[src/rtl/return_stack.sv]
// return_stack: LIFO return-address stack with sticky overflow/underflow flags.
// Define RSTACK_WRAP_EN to let a push while full overwrite the oldest entry instead of being dropped.
module return_stack #(
  parameter int WIDTH      = 32,
  parameter int DEPTH_LOG2 = 3
) (
  input  logic                  clk,
  input  logic                  rst,
  input  logic                  push,
  input  logic                  pop,
  input  logic                  clr_err,
  input  logic [WIDTH-1:0]      d,
  output logic [WIDTH-1:0]      q,
  output logic [DEPTH_LOG2:0]   count,
  output logic                  full,
  output logic                  empty,
  output logic                  ovf,
  output logic                  unf
);
  localparam int DEPTH = 1 << DEPTH_LOG2;
  localparam logic [DEPTH_LOG2-1:0] SP_ONE = DEPTH_LOG2'(1);
  localparam logic [DEPTH_LOG2:0]   CNT_ONE = (DEPTH_LOG2+1)'(1);
  logic [WIDTH-1:0]      mem_q [DEPTH];
  logic [DEPTH_LOG2-1:0] sp_q, sp_d, top_addr, wr_addr;
  logic [DEPTH_LOG2:0]   count_q, count_d;
  logic                  ovf_q, ovf_d, unf_q, unf_d, wr_en;
  assign top_addr = sp_q - SP_ONE;
  assign count    = count_q;
  assign full     = count_q == (DEPTH_LOG2+1)'(DEPTH);
  assign empty    = count_q == '0;
  assign q        = empty ? '0 : mem_q[top_addr];
  assign ovf      = ovf_q;
  assign unf      = unf_q;
  always_comb begin
    sp_d    = sp_q;
    count_d = count_q;
    wr_en   = 1'b0;
    wr_addr = sp_q;
    ovf_d   = (ovf_q & ~clr_err) | (push & ~pop & full);
    unf_d   = (unf_q & ~clr_err) | (pop & ~push & empty);
    // a simultaneous push/pop on an empty stack degenerates to a plain push
    if (push && (!pop || empty)) begin
      if (!full) begin
        wr_en   = 1'b1;
        sp_d    = sp_q + SP_ONE;
        count_d = count_q + CNT_ONE;
      end
`ifdef RSTACK_WRAP_EN
      else begin
        wr_en = 1'b1;
        sp_d  = sp_q + SP_ONE;
      end
`endif
    end else if (push && pop) begin
      wr_en   = 1'b1;
      wr_addr = top_addr;
    end else if (pop && !empty) begin
      sp_d    = top_addr;
      count_d = count_q - CNT_ONE;
    end
  end
  always_ff @(posedge clk) begin
    if (rst) begin
      sp_q    <= '0;
      count_q <= '0;
      ovf_q   <= 1'b0;
      unf_q   <= 1'b0;
    end else begin
      sp_q    <= sp_d;
      count_q <= count_d;
      ovf_q   <= ovf_d;
      unf_q   <= unf_d;
    end
  end
  always_ff @(posedge clk) begin
    if (wr_en && !rst) mem_q[wr_addr] <= d;
  end
endmodule

[config.mk]
export PLATFORM = ihp-sg13g2
export DESIGN_NAME = return_stack
export DESIGN_NICKNAME = d
export VERILOG_FILES = /design/src/rtl/return_stack.sv
export SDC_FILE = /design/constraint.sdc
export NUM_CORES = 1
export LEC_CHECK = 0
export BUFFER_PORTS_ARGS = -buffer_cell sg13g2_buf_1
export CORE_MARGIN = 35
export CORE_UTILIZATION = 35
export CTS_CLUSTER_DIAMETER = 50
export DETAILED_ROUTE_END_ITERATION = 10
export SLEW_MARGIN = 10
export SYNTH_ARGS = -nofsm -noshare
export SYNTH_HDL_FRONTEND = slang
export SYNTH_SLANG_ARGS = --single-unit
[constraint.sdc]
create_clock -name clk -period 2.9 [get_ports clk]
set_input_delay 0 -clock clk [delete_from_list [all_inputs] [get_ports clk]]
set_output_delay 0 -clock clk [all_outputs]
set_load 0.01 [all_outputs]
[ihp-sg13g2_excerpts/config.mk]
# Some lines of ihp-sg13g2/config.mk
# The design's config.mk overrides what is set with ?=.
export DONT_USE_CELLS += \
sg13g2_lgcp_1 \
sg13g2_sighold \
sg13g2_slgcp_1 \
sg13g2_dfrbp_2
export CORE_MARGIN ?= 17.5
export PLACE_DENSITY ?= 0.65
export MIN_ROUTING_LAYER    ?= Metal2
export MAX_ROUTING_LAYER    ?= Metal5
[ihp-sg13g2_excerpts/tech.lef]
# Some lines of ihp-sg13g2/lef/sg13g2_tech.lef
LAYER Metal1
  TYPE ROUTING ;
  DIRECTION HORIZONTAL ;
  PITCH 0.42 ;
  WIDTH 0.16 ;
END Metal1
LAYER Metal2
  TYPE ROUTING ;
  DIRECTION VERTICAL ;
  PITCH 0.48 ;
  WIDTH 0.20 ;
END Metal2
LAYER Metal3
  TYPE ROUTING ;
  DIRECTION HORIZONTAL ;
  PITCH 0.42 ;
  WIDTH 0.20 ;
END Metal3
LAYER Metal4
  TYPE ROUTING ;
  DIRECTION VERTICAL ;
  PITCH 0.48 ;
  WIDTH 0.20 ;
END Metal4
LAYER Metal5
  TYPE ROUTING ;
  DIRECTION HORIZONTAL ;
  PITCH 0.42 ;
  WIDTH 0.20 ;
END Metal5
# Some lines of ihp-sg13g2/lef/sg13g2_stdcell.lef
SITE CoreSite
  CLASS CORE ;
  SIZE 0.48 BY 3.78 ;
END CoreSite
[ihp-sg13g2_excerpts/setRC.tcl]
# Some lines of ihp-sg13g2/setRC.tcl
# kohm/um and pF/um, for estimates until the routed wires are extracted.
set_layer_rc -layer Metal2 -resistance 2.53519E-03 -capacitance 1.69121E-04
set_layer_rc -layer Metal3 -resistance 1.54329E-03 -capacitance 1.82832E-04
set_layer_rc -layer Metal4 -resistance 6.31424E-04 -capacitance 1.66454E-04
set_layer_rc -layer Metal5 -resistance 6.84051E-04 -capacitance 8.57431E-05
set_wire_rc -signal -resistance 2.07259E-03 -capacitance 1.73072E-04
set_wire_rc -clock -resistance 2.48603E-03 -capacitance 1.44812E-04
[ihp-sg13g2_excerpts/cells.lib]
/* An excerpt, not the whole library; the values are those that the flow read. Cells: for some kinds
   of gate, the type with the most instances after synthesis (run 1). It also covers part of the
   worst setup path after synthesis (run 1). Delay tables are given for some arcs of that path, cut
   to the rows and columns near its slews and loads. Further tables are examples, with their first
   few index points only. Everything else is left out. */
/* ihp-sg13g2/lib/sg13g2_stdcell_typ_1p20V_25C.lib */
library (sg13g2_stdcell_typ_1p20V_25C) {
  delay_model : table_lookup;
  capacitive_load_unit (1,pf);
  leakage_power_unit : "1pW";
  time_unit : "1ns";
  voltage_unit : "1V";
  nom_temperature : 25;
  nom_voltage : 1.2;
  operating_conditions (sg13g2_stdcell_typ_1p20V_25C) {
    process : 1;
    temperature : 25;
    voltage : 1.2;
  }
  power_lut_template (POWER_7x7ds1) {
    variable_1 : input_transition_time;
    variable_2 : total_output_net_capacitance;
  }
  lu_table_template (TIMING_DELAY_7x7ds1) {
    variable_1 : input_net_transition;
    variable_2 : total_output_net_capacitance;
  }
  power_lut_template (passive_POWER_7x1ds1) {
    variable_1 : input_transition_time;
  }
  cell (sg13g2_buf_1) {
    area : 7.2576;
    cell_leakage_power : 110.317;
    pin (X) {
      direction : "output";
      function : "A";
      max_capacitance : 0.3;
    }
    pin (A) {
      direction : "input";
      capacitance : 0.00226339;
    }
  }
  cell (sg13g2_buf_8) {
    area : 23.5872;
    pin (X) {
      direction : "output";
      function : "A";
      max_capacitance : 2.4;
      timing () {
        related_pin : "A";
        timing_sense : positive_unate;
        timing_type : combinational;
        cell_fall (TIMING_DELAY_7x7ds1) {
          index_1 ("0.0186, 0.0966");
          index_2 ("0.001, 0.1872");
          values ( \
            "0.0630408, 0.128584", \
            "0.100198, 0.166951" \
          );
        }
      }
    }
    pin (A) {
      direction : "input";
      capacitance : 0.00856578;
    }
  }
  cell (sg13g2_dfrbpq_1) {
    area : 48.9888;
    cell_leakage_power : 510.516;
    pin (Q) {
      direction : "output";
      function : "IQ";
      max_capacitance : 0.3;
      timing () {
        related_pin : "CLK";
        timing_sense : non_unate;
        timing_type : rising_edge;
        cell_fall (TIMING_DELAY_7x7ds1) {
          index_1 ("0.0186, 0.0966, 0.174");
          index_2 ("0.001, 0.0234");
          values ( \
            "0.154285, 0.209118", \
            "0.191894, 0.246853", \
            "0.217177, 0.272107" \
          );
        }
      }
    }
    pin (CLK) {
      direction : "input";
      capacitance : 0.00276968;
      internal_power () {
        rise_power (passive_POWER_7x1ds1) {
          index_1 ("0.0186, 0.0966");
          values ( \
            "0.0110468, 0.0106605" \
          );
        }
      }
    }
    pin (D) {
      direction : "input";
      capacitance : 0.00141962;
    }
    pin (RESET_B) {
      direction : "input";
      capacitance : 0.00508666;
    }
    ff (IQ,IQN) {
      clear : "RESET_B'";
      clocked_on : "CLK";
      next_state : "D";
    }
  }
  cell (sg13g2_mux2_1) {
    area : 18.144;
    cell_leakage_power : 246.339;
    pin (X) {
      direction : "output";
      function : "(!S*A0)+(S*A1)";
      max_capacitance : 0.3;
      timing () {
        related_pin : "A1";
        timing_sense : positive_unate;
        timing_type : combinational;
        cell_rise (TIMING_DELAY_7x7ds1) {
          index_1 ("0.0186, 0.0966");
          index_2 ("0.001, 0.0234");
          values ( \
            "0.0739772, 0.147182", \
            "0.10688, 0.181721" \
          );
        }
      }
      internal_power () {
        related_pin : "S";
        rise_power (POWER_7x7ds1) {
          index_1 ("0.0186, 0.0966, 0.174");
          index_2 ("0.001, 0.0234");
          values ( \
            "0.00907677, 0.00945737", \
            "0.00898543, 0.00934673", \
            "0.00895423, 0.00924473" \
          );
        }
      }
    }
    pin (A0) {
      direction : "input";
      capacitance : 0.00278055;
    }
    pin (A1) {
      direction : "input";
      capacitance : 0.00288461;
    }
    pin (S) {
      direction : "input";
      capacitance : 0.00505031;
    }
  }
  cell (sg13g2_nand2b_2) {
    area : 14.5152;
    pin (Y) {
      direction : "output";
      function : "!(!A_N*B)";
      max_capacitance : 0.6;
      timing () {
        related_pin : "B";
        timing_sense : negative_unate;
        timing_type : combinational;
        cell_fall (TIMING_DELAY_7x7ds1) {
          index_1 ("0.0966, 0.174, 0.3294");
          index_2 ("0.001, 0.0468");
          values ( \
            "0.0485484, 0.170376", \
            "0.0602434, 0.206255", \
            "0.0761152, 0.262702" \
          );
        }
      }
    }
    pin (A_N) {
      direction : "input";
      capacitance : 0.00219968;
    }
    pin (B) {
      direction : "input";
      capacitance : 0.00561566;
    }
  }
  cell (sg13g2_nor2_1) {
    area : 7.2576;
    cell_leakage_power : 82.9235;
    pin (Y) {
      direction : "output";
      function : "!(A+B)";
      max_capacitance : 0.3;
    }
    pin (A) {
      direction : "input";
      capacitance : 0.00304068;
    }
    pin (B) {
      direction : "input";
      capacitance : 0.00291906;
    }
  }
}
The excerpt's cells in the synthesized netlist (run 1)
cells by type
  library cell                   number  area of all instances (sq um)
  dfrbpq_1                       265     12982.0
  mux2_1                         260     4717.4
  buf_1                          72      522.5
  nor2_1                         72      522.5
  buf_8                          20      471.7
  nand2b_2                       1       14.5
  types not in the excerpt (29)  361     4251.3
  total                          1051    23482.1

Worst setup path after synthesis (run 1), arc by arc
Ideal clock, no wire load.

launch
  path type = register to register
  clock arrival at the launching flip-flop = 0.0000 ns

arc by arc
  library cell  pins      edges         slew at the input (ns)  load (pF)  arc delay (ns)  arrival at the output (ns)
  dfrbpq_1      CLK to Q  rise to fall  0.0000                  0.0184     0.1879          0.1879
  buf_8         A to X    fall to fall  0.0644                  0.0225     0.0925          0.2805
  nor3_2        A to Y    fall to rise  0.0255                  0.0149     0.1343          0.4147
  nand2b_2      B to Y    rise to fall  0.1289                  0.0036     0.0608          0.4755
  buf_4         A to X    fall to fall  0.0430                  0.0326     0.0962          0.5717
  inv_8         A to Y    fall to rise  0.0400                  0.0209     0.0282          0.5999
  or3_1         B to X    rise to rise  0.0222                  0.0027     0.0687          0.6686
  buf_2         A to X    rise to rise  0.0248                  0.0141     0.0791          0.7477
  mux2_1        A1 to X   rise to rise  0.0406                  0.0080     0.1063          0.8540
  nand2b_1      A_N to Y  rise to rise  0.0510                  0.0039     0.0744          0.9284
  buf_4         A to X    rise to rise  0.0515                  0.0622     0.1388          1.0671
  buf_16        A to X    rise to rise  0.0778                  0.0510     0.0946          1.1617
  mux2_1        S to X    rise to fall  0.0292                  0.0014     0.1444          1.3061

end of the path
  arrival time = 1.3061 ns
  data required time = 2.7779 ns
  slack = 1.4719 ns

==> results of run 1 <==
==> path summary, 6_finish.rpt <==
kind	startpoint	to	slack (ps)	depth (start not counted)
setup reg to reg	sp_q[0]	mem_q[4][8]	750	8
hold reg to reg	ovf	ovf	310	2
hold / removal	d[9]	mem_q[3][9]	20	2
setup / recovery	sp_q[0]	q[2]	430	10
==> stage by stage <==
stage | hold slack [ps] | instances | power, mW
3_3_place_gp | 269 | 1375 | 11.5
6_report | 17.4 | 1496 | 15.9
3_5_place_dp | 261 | 1375 | 11.6
5_1_grt | 2.93 | 1496 | 16.7
4_1_cts | 1.74 | 1495 | 16.0
2_1_floorplan | 144 | 1315 | 10.5
==> flip-flops by register name (all words and copies together), names as in the netlist <==
| register | count |
|---|---|
| count | 4 |
| ovf | 1 |
| mem_q | 256 |
| unf | 1 |
| sp_q | 3 |
==> cells in the final DEF, fill, tap and decap left out, types with 2 or more instances in the layout <==
cell / netlist / routed
xnor2_1: 5 / 5
and3_1: 3 / 3
nor3_1: 3 / 3
nor4_1: 23 / 23
dfrbpq_1: 265 / 265
inv_1: 49 / 60
mux4_1: 22 / 22
dlygate4sd3_1: 0 / 31
a21oi_1: 61 / 61
nor2_2: 3 / 3
buf_8: 20 / 17
nand3_1: 6 / 6
nand2b_1: 7 / 7
a21o_1: 2 / 2
buf_1: 72 / 168
mux2_1: 260 / 260
nor2b_1: 3 / 3
inv_4: 0 / 2
buf_16: 9 / 52
or2_1: 2 / 2
o21ai_1: 25 / 25
or3_1: 3 / 3
tiehi: 1 / 265
and2_1: 42 / 42
a22oi_1: 44 / 44
nor2_1: 72 / 72
buf_2: 5 / 2
inv_2: 0 / 8
nand2_1: 31 / 31
a221oi_1: 2 / 2
==> layout make-up <==
class,instances,area [um2]
Clock buffer,69,2760
Clock inverter,21,140
Fill cell,3797,37000
Inverter,50,285
Multi-Input combinational cell,625,8700
Sequential cell,265,13000
Tie cell,265,1920
Timing Repair Buffer,201,1740
==> cells by family after synthesis <==
kind of cell	count (synthesis)
multiplexers	282
buffers and inverters	160
AO/OA/AOI/OAI	134
flip-flops	265
other	1
XOR/XNOR	6
AND/OR/NAND/NOR	203
==> report_power, final <==
group | total [mW] | switching, mW | internal [mW]
registers | 7.78 | 0.543 | 7.23
clock network | 4.38 | 1.33 | 3.05
logic | 3.77 | 1.87 | 1.90
total | 15.9 | 3.74 | 12.2
==> worst register-to-register path: cells and delay by family (launching register included) <==
family | cells | stage delay (ps)
and+or+nand+nor | 2 | 510
AOI/OAI and AO/OA | 1 | 290
buffers and inverters | 3 | 700
DFF | 1 | 210
xor gates and xnor gates | 1 | 120
muxes | 1 | 200
==> layer usage <==
layer,wire (um),vias to the layer above
Metal5,0,-
Metal4,689,0
Metal3,20500,105
Metal2,23800,3797
Metal1,-,4482
==> results.py, run 1 <==
metrics = {
    "place": {
        "place_congestion": 0.490,
        "hpwl_mm": 33.6,
        "port_buffers": 76,
        "postPlaceCellArea_mm2": 0.0251,
        "dpl_worst_slack_ps": 739,
    },
    "sta": {
        "slew_headroom": 0.831,
        "drv_slew": 0,
        "finalClockSkew_ps": 12.6,
        "tightest_slew_ps": 424,
        "fmax_mhz": 405,
        "hold_viol": 0,
        "min_period_ps": 2470,
        "rsz0062_at_grt": "false",
        "drv_fanout": 0,
        "setup_slack_ps": 431,
        "finalSetupViolations": 0,
        "timing.setup.tns_ps": 0,
        "post-route-period-util": 0.852,
    },
    "global_route": {
        "antenna_found_initial": 0,
        "grt_pass1_wl_mm": 68.1,
        "grt_pass1_vias": 9151,
        "grt_util_metal3": 0.0900,
        "grt_max_degree": 9,
        "overflow": 0,
        "metal2_usage": 0.130,
        "use_metal4": 0,
        "busiest_layer": "Metal2",
        "grt_util_all_layers": 0.0540,
    },
    "pwr": {
        "p_per_area_mw_per_mm2": 558,
        "peakVddDrop_mv": 5.67,
        "leakagePower_nw": 2510,
    },
    "floorplanning": {
        "die_area_mm2": 0.108,
        "ios": 77,
        "tapCellCount": 0,
        "die_y_um": 329,
        "num_rows": 67,
        "start_util": 0.358,
        "die_x_um": 329,
        "core_area_mm2": 0.0655,
    },
    "clocking": {
        "ctsLongestPathBuffers": 3,
        "clock_latency_ps": 320,
        "cts_tree": "done",
        "cts_root_buf": "buf_8",
        "cts_sinks": 265,
        "postCtsSetupBuffers": 0,
        "numCtsBuffers": 55,
        "htree_levels": 3,
        "hold_buffers": 30,
        "cts_resized": 0,
        "clk_pin_slew_ps": 20,
    },
    "synthesis": {
        "synth-xor-area-share": 0.00371,
        "synth_area_mm2": 0.0235,
        "synth_largest_area_cell": "dfrbpq_1",
        "synth_comb_area_leader": "multiplexers",
        "synth_most_common_cell": "dfrbpq_1",
        "synth-main-ff-cell": "dfrbpq_1",
        "ys_top_cells_by_area": "dfrbpq_1 (55%), mux2_1 (20%), mux4_1 (3.6%), a21oi_1 (2.4%), buf_1 (2.2%)",
        "synth-simple-area-share": 0.0744,
        "ys_seq_area_frac": 0.553,
        "synth_top_area_share": 0.553,
        "synth_mux_area_frac": 0.237,
        "ys_ff_latch": 265,
        "syn_avg_cell_area_um2": 22.3,
        "yosys_warnings": 1,
        "ys_types": 35,
        "netlist_instances": 1051,
        "synth_compound_area_frac": 0.0559,
        "synthTopCellsByCount": "dfrbpq_1 (265), mux2_1 (260), buf_1 (72), nor2_1 (72), a21oi_1 (61)",
    },
    "cells_and_area": {
        "antenna_cells": 0,
        "drive_above_1_share": 0.0588,
        "nets": 1500,
        "fin_area_mm2": 0.0285,
        "area_growth_pct": 21.5,
        "final_core_util": 0.436,
    },
    "worst_setup_path": {
        "crit_top_cell": "buf_1",
        "critical_path.cell_chain": "buf_1 > buf_1 > buf_1 > buf_1 > buf_1 > buf_1 > mux4_1 > nand2_1 > a21oi_1 > buf_1",
        "path_buf_inv": 7,
        "crit_arrival_ps": 2470,
        "cp-start-kind": "flip-flop",
        "worstSetupPathType": "reg2out",
        "crit_slowest_cell": "buf_1",
        "cp_max_fo": 8,
        "crit_family": "buffers and inverters",
        "worstPathRequired_ps": 2900,
        "end_kind": "primary output",
        "cpPeakStageDelay_ps": 370,
    },
    "detailed_routing": {
        "avgViaCountPerCell": 5.60,
        "ant_nets": 0,
        "dr.pass1.iters": 5,
        "wl_mm": 45.0,
        "drtIter0Drc": 432,
        "remaining_drc_errors": 0,
        "wl_per_cell_um": 30.0,
        "vias": 8384,
    },
    "run_status": {
        "status": "complete, no violations",
    },
    "min_path": {
        "hp-class": "in2reg",
    },
    "run": {
        "timing.max_cap.violations": 0,
    },
}
Note: power is estimated with default switching activity, not from simulation.
==> run 2, diff against run 1 <==
--- a/config.mk
+++ b/config.mk
@@ -10,6 +10,7 @@
 export CORE_UTILIZATION = 35
 export CTS_CLUSTER_DIAMETER = 50
 export DETAILED_ROUTE_END_ITERATION = 10
+export GPL_TIMING_DRIVEN = 0
 export SLEW_MARGIN = 10
 export SYNTH_ARGS = -nofsm -noshare
 export SYNTH_HDL_FRONTEND = slang
==> results.py, run 2 (synthesis results as in run 1) <==
metrics = {
    "run_status": {
        "status": "complete, no violations",
    },
    "global_route": {
        "grt_util_all_layers": 0.0616,
        "grt_pass1_wl_mm": 75.3,
        "overflow": 0,
        "antenna_found_initial": 0,
        "grt_max_degree": 9,
        "grt_pass1_vias": 9523,
    },
    "pwr": {
        "power_frac_seq": 0.472,
        "clkPwrFrac": 0.274,
        "power.share.combinational": 0.254,
        "leakagePower_nw": 2460,
        "p_per_area_mw_per_mm2": 554,
        "peakVddDrop_mv": 8.59,
        "switching_share": 0.241,
        "p_sw_mw": 3.97,
        "cellInternalPower_mw": 12.5,
    },
    "worst_setup_path": {
        "cp_max_fo": 8,
        "rrSetupSlack_ps": 620,
        "worstPathRequired_ps": 2900,
        "crit_path_start": "sp_q[0]",
        "endpoint": "q[21]",
        "cp-start-kind": "flip-flop",
        "reg2reg_to": "mem_q[4][18]",
        "end_kind": "primary output",
        "crit_arrival_ps": 2510,
        "worstSetupPathType": "reg2out",
        "r2r_cells": 11,
        "worstReg2RegStart": "count[0]",
    },
    "clocking": {
        "clk_pin_slew_ps": 30,
        "cts_resized": 0,
        "postCtsSetupBuffers": 0,
        "ctsLongestPathBuffers": 3,
        "cts_root_buf": "buf_8",
        "cts_sinks": 265,
        "cts_tree": "done",
        "clock_latency_ps": 320,
        "numCtsBuffers": 55,
        "htree_levels": 3,
    },
    "floorplanning": {
        "start_util": 0.358,
        "core_area_mm2": 0.0655,
        "ios": 77,
        "die_x_um": 329,
        "die_area_mm2": 0.108,
        "die_y_um": 329,
        "num_rows": 67,
        "tapCellCount": 0,
    },
    "detailed_routing": {
        "drtIter0Drc": 449,
        "wl_mm": 51.0,
        "dr.pass1.iters": 4,
        "remaining_drc_errors": 0,
        "avgViaCountPerCell": 5.71,
        "ant_nets": 0,
        "wl_per_cell_um": 33.0,
        "vias": 8833,
    },
    "cells_and_area": {
        "antenna_cells": 0,
        "fillCellCount": 3722,
        "final_cell_mix": "dfrbpq_1 (265), tiehi (265), mux2_1 (260)",
        "area_growth_pct": 26.6,
        "fin_area_mm2": 0.0297,
        "nets": 1553,
        "final_core_util": 0.454,
        "largest_reg_flops": 256,
        "drive_above_1_share": 0.0807,
        "regMostFlops": "mem_q",
    },
    "sta": {
        "post-route-period-util": 0.865,
        "min_period_ps": 2510,
        "slew_headroom": 0.805,
        "finalClockSkew_ps": 5.05,
        "tightest_slew_ps": 488,
        "drv_slew": 0,
        "drv_fanout": 0,
        "fmax_mhz": 399,
        "finalSetupViolations": 0,
        "timing.setup.tns_ps": 0,
        "hold_viol": 0,
        "rsz0062_at_grt": "false",
    },
    "place": {
        "place_congestion": 0.489,
        "postPlaceCellArea_mm2": 0.0262,
        "hpwl_mm": 39.4,
        "port_buffers": 42,
    },
    "run": {
        "timing.max_cap.violations": 0,
    },
    "min_path": {
        "whs_path_depth": 3,
        "hp-class": "in2reg",
    },
}
==> run 2: changes by cell type in the layout (fill, tap and decap cells not counted), sizes merged <==
cell | before | now
buf | 239 | 293
dlygate4sd3 | 31 | 33
inv | 71 | 67
==> run 2: layer usage <==
metal	up-vias	wire length (um)	track usage
Metal5	-	11	0
Metal4	2	1200	0.00144
Metal3	145	23600	0.104
Metal2	4078	26200	0.145
Metal1	4608	-	-
==> run 2: critical path, cell delays in order, from the launching register on <==
cell and delay (ps):
dfrbpq_1 170, buf_2 80, buf_1 150, buf_1 160
buf_1 280, buf_1 220, buf_1 240, and2_1 140
a21oi_1 30, a22oi_1 100, nor2_1 70, nor4_1 370
buf_1 180
==> run 2: how the worst min path moves through the flow <==
stage / start / slack (ps) / to
CTS: rst / 20 / count[3]
finish: rst / 40 / count[3]
detailed placement: clr_err / 240 / ovf
global placement: clr_err / 230 / ovf
floorplan: clr_err / 140 / ovf
global route: rst / 30 / count[3]
==> run 2: timing repair <==
| action | CTS | global route |
|---|---|---|
| hold buffers | 33 | 0 |
| setup endpoints to repair | 0 | 0 |
| hold endpoints to repair | 257 | 0 |
==> run 2: area by class of cell <==
type | count | area [um2] | area share
sequential | 265 | 13000 | 0.437
timing repair buffer | 144 | 1340 | 0.0452
clock buffer | 72 | 2870 | 0.0967
clock inverter | 17 | 111 | 0.00372
tie | 265 | 1920 | 0.0647
buffer | 110 | 1510 | 0.0507
multi-input combinational | 625 | 8700 | 0.293
inverter | 50 | 285 | 0.00958
==> run 2: power groups by stage <==
stage                     combinational, mW  sequential [mW]  clock [mW]
final                                  4.18             7.77        4.51
after global routing                   4.60             7.89        4.70
after CTS                              4.22             7.78        4.54
after detailed placement               4.16             7.82           0
after global placement                 3.90             7.76           0
after floorplan                        2.90             7.61           0
==> run 2: stage by stage <==
stage	hold WS, ps	setup slack (ps)	cells	power, mW
global placement	227	1110	1357	11.7
CTS	15.8	371	1548	16.5
global route	32.5	198	1548	17.2
floorplan	144	1470	1315	10.5
finish	35.5	392	1548	16.5
detailed placement	242	671	1426	12.0
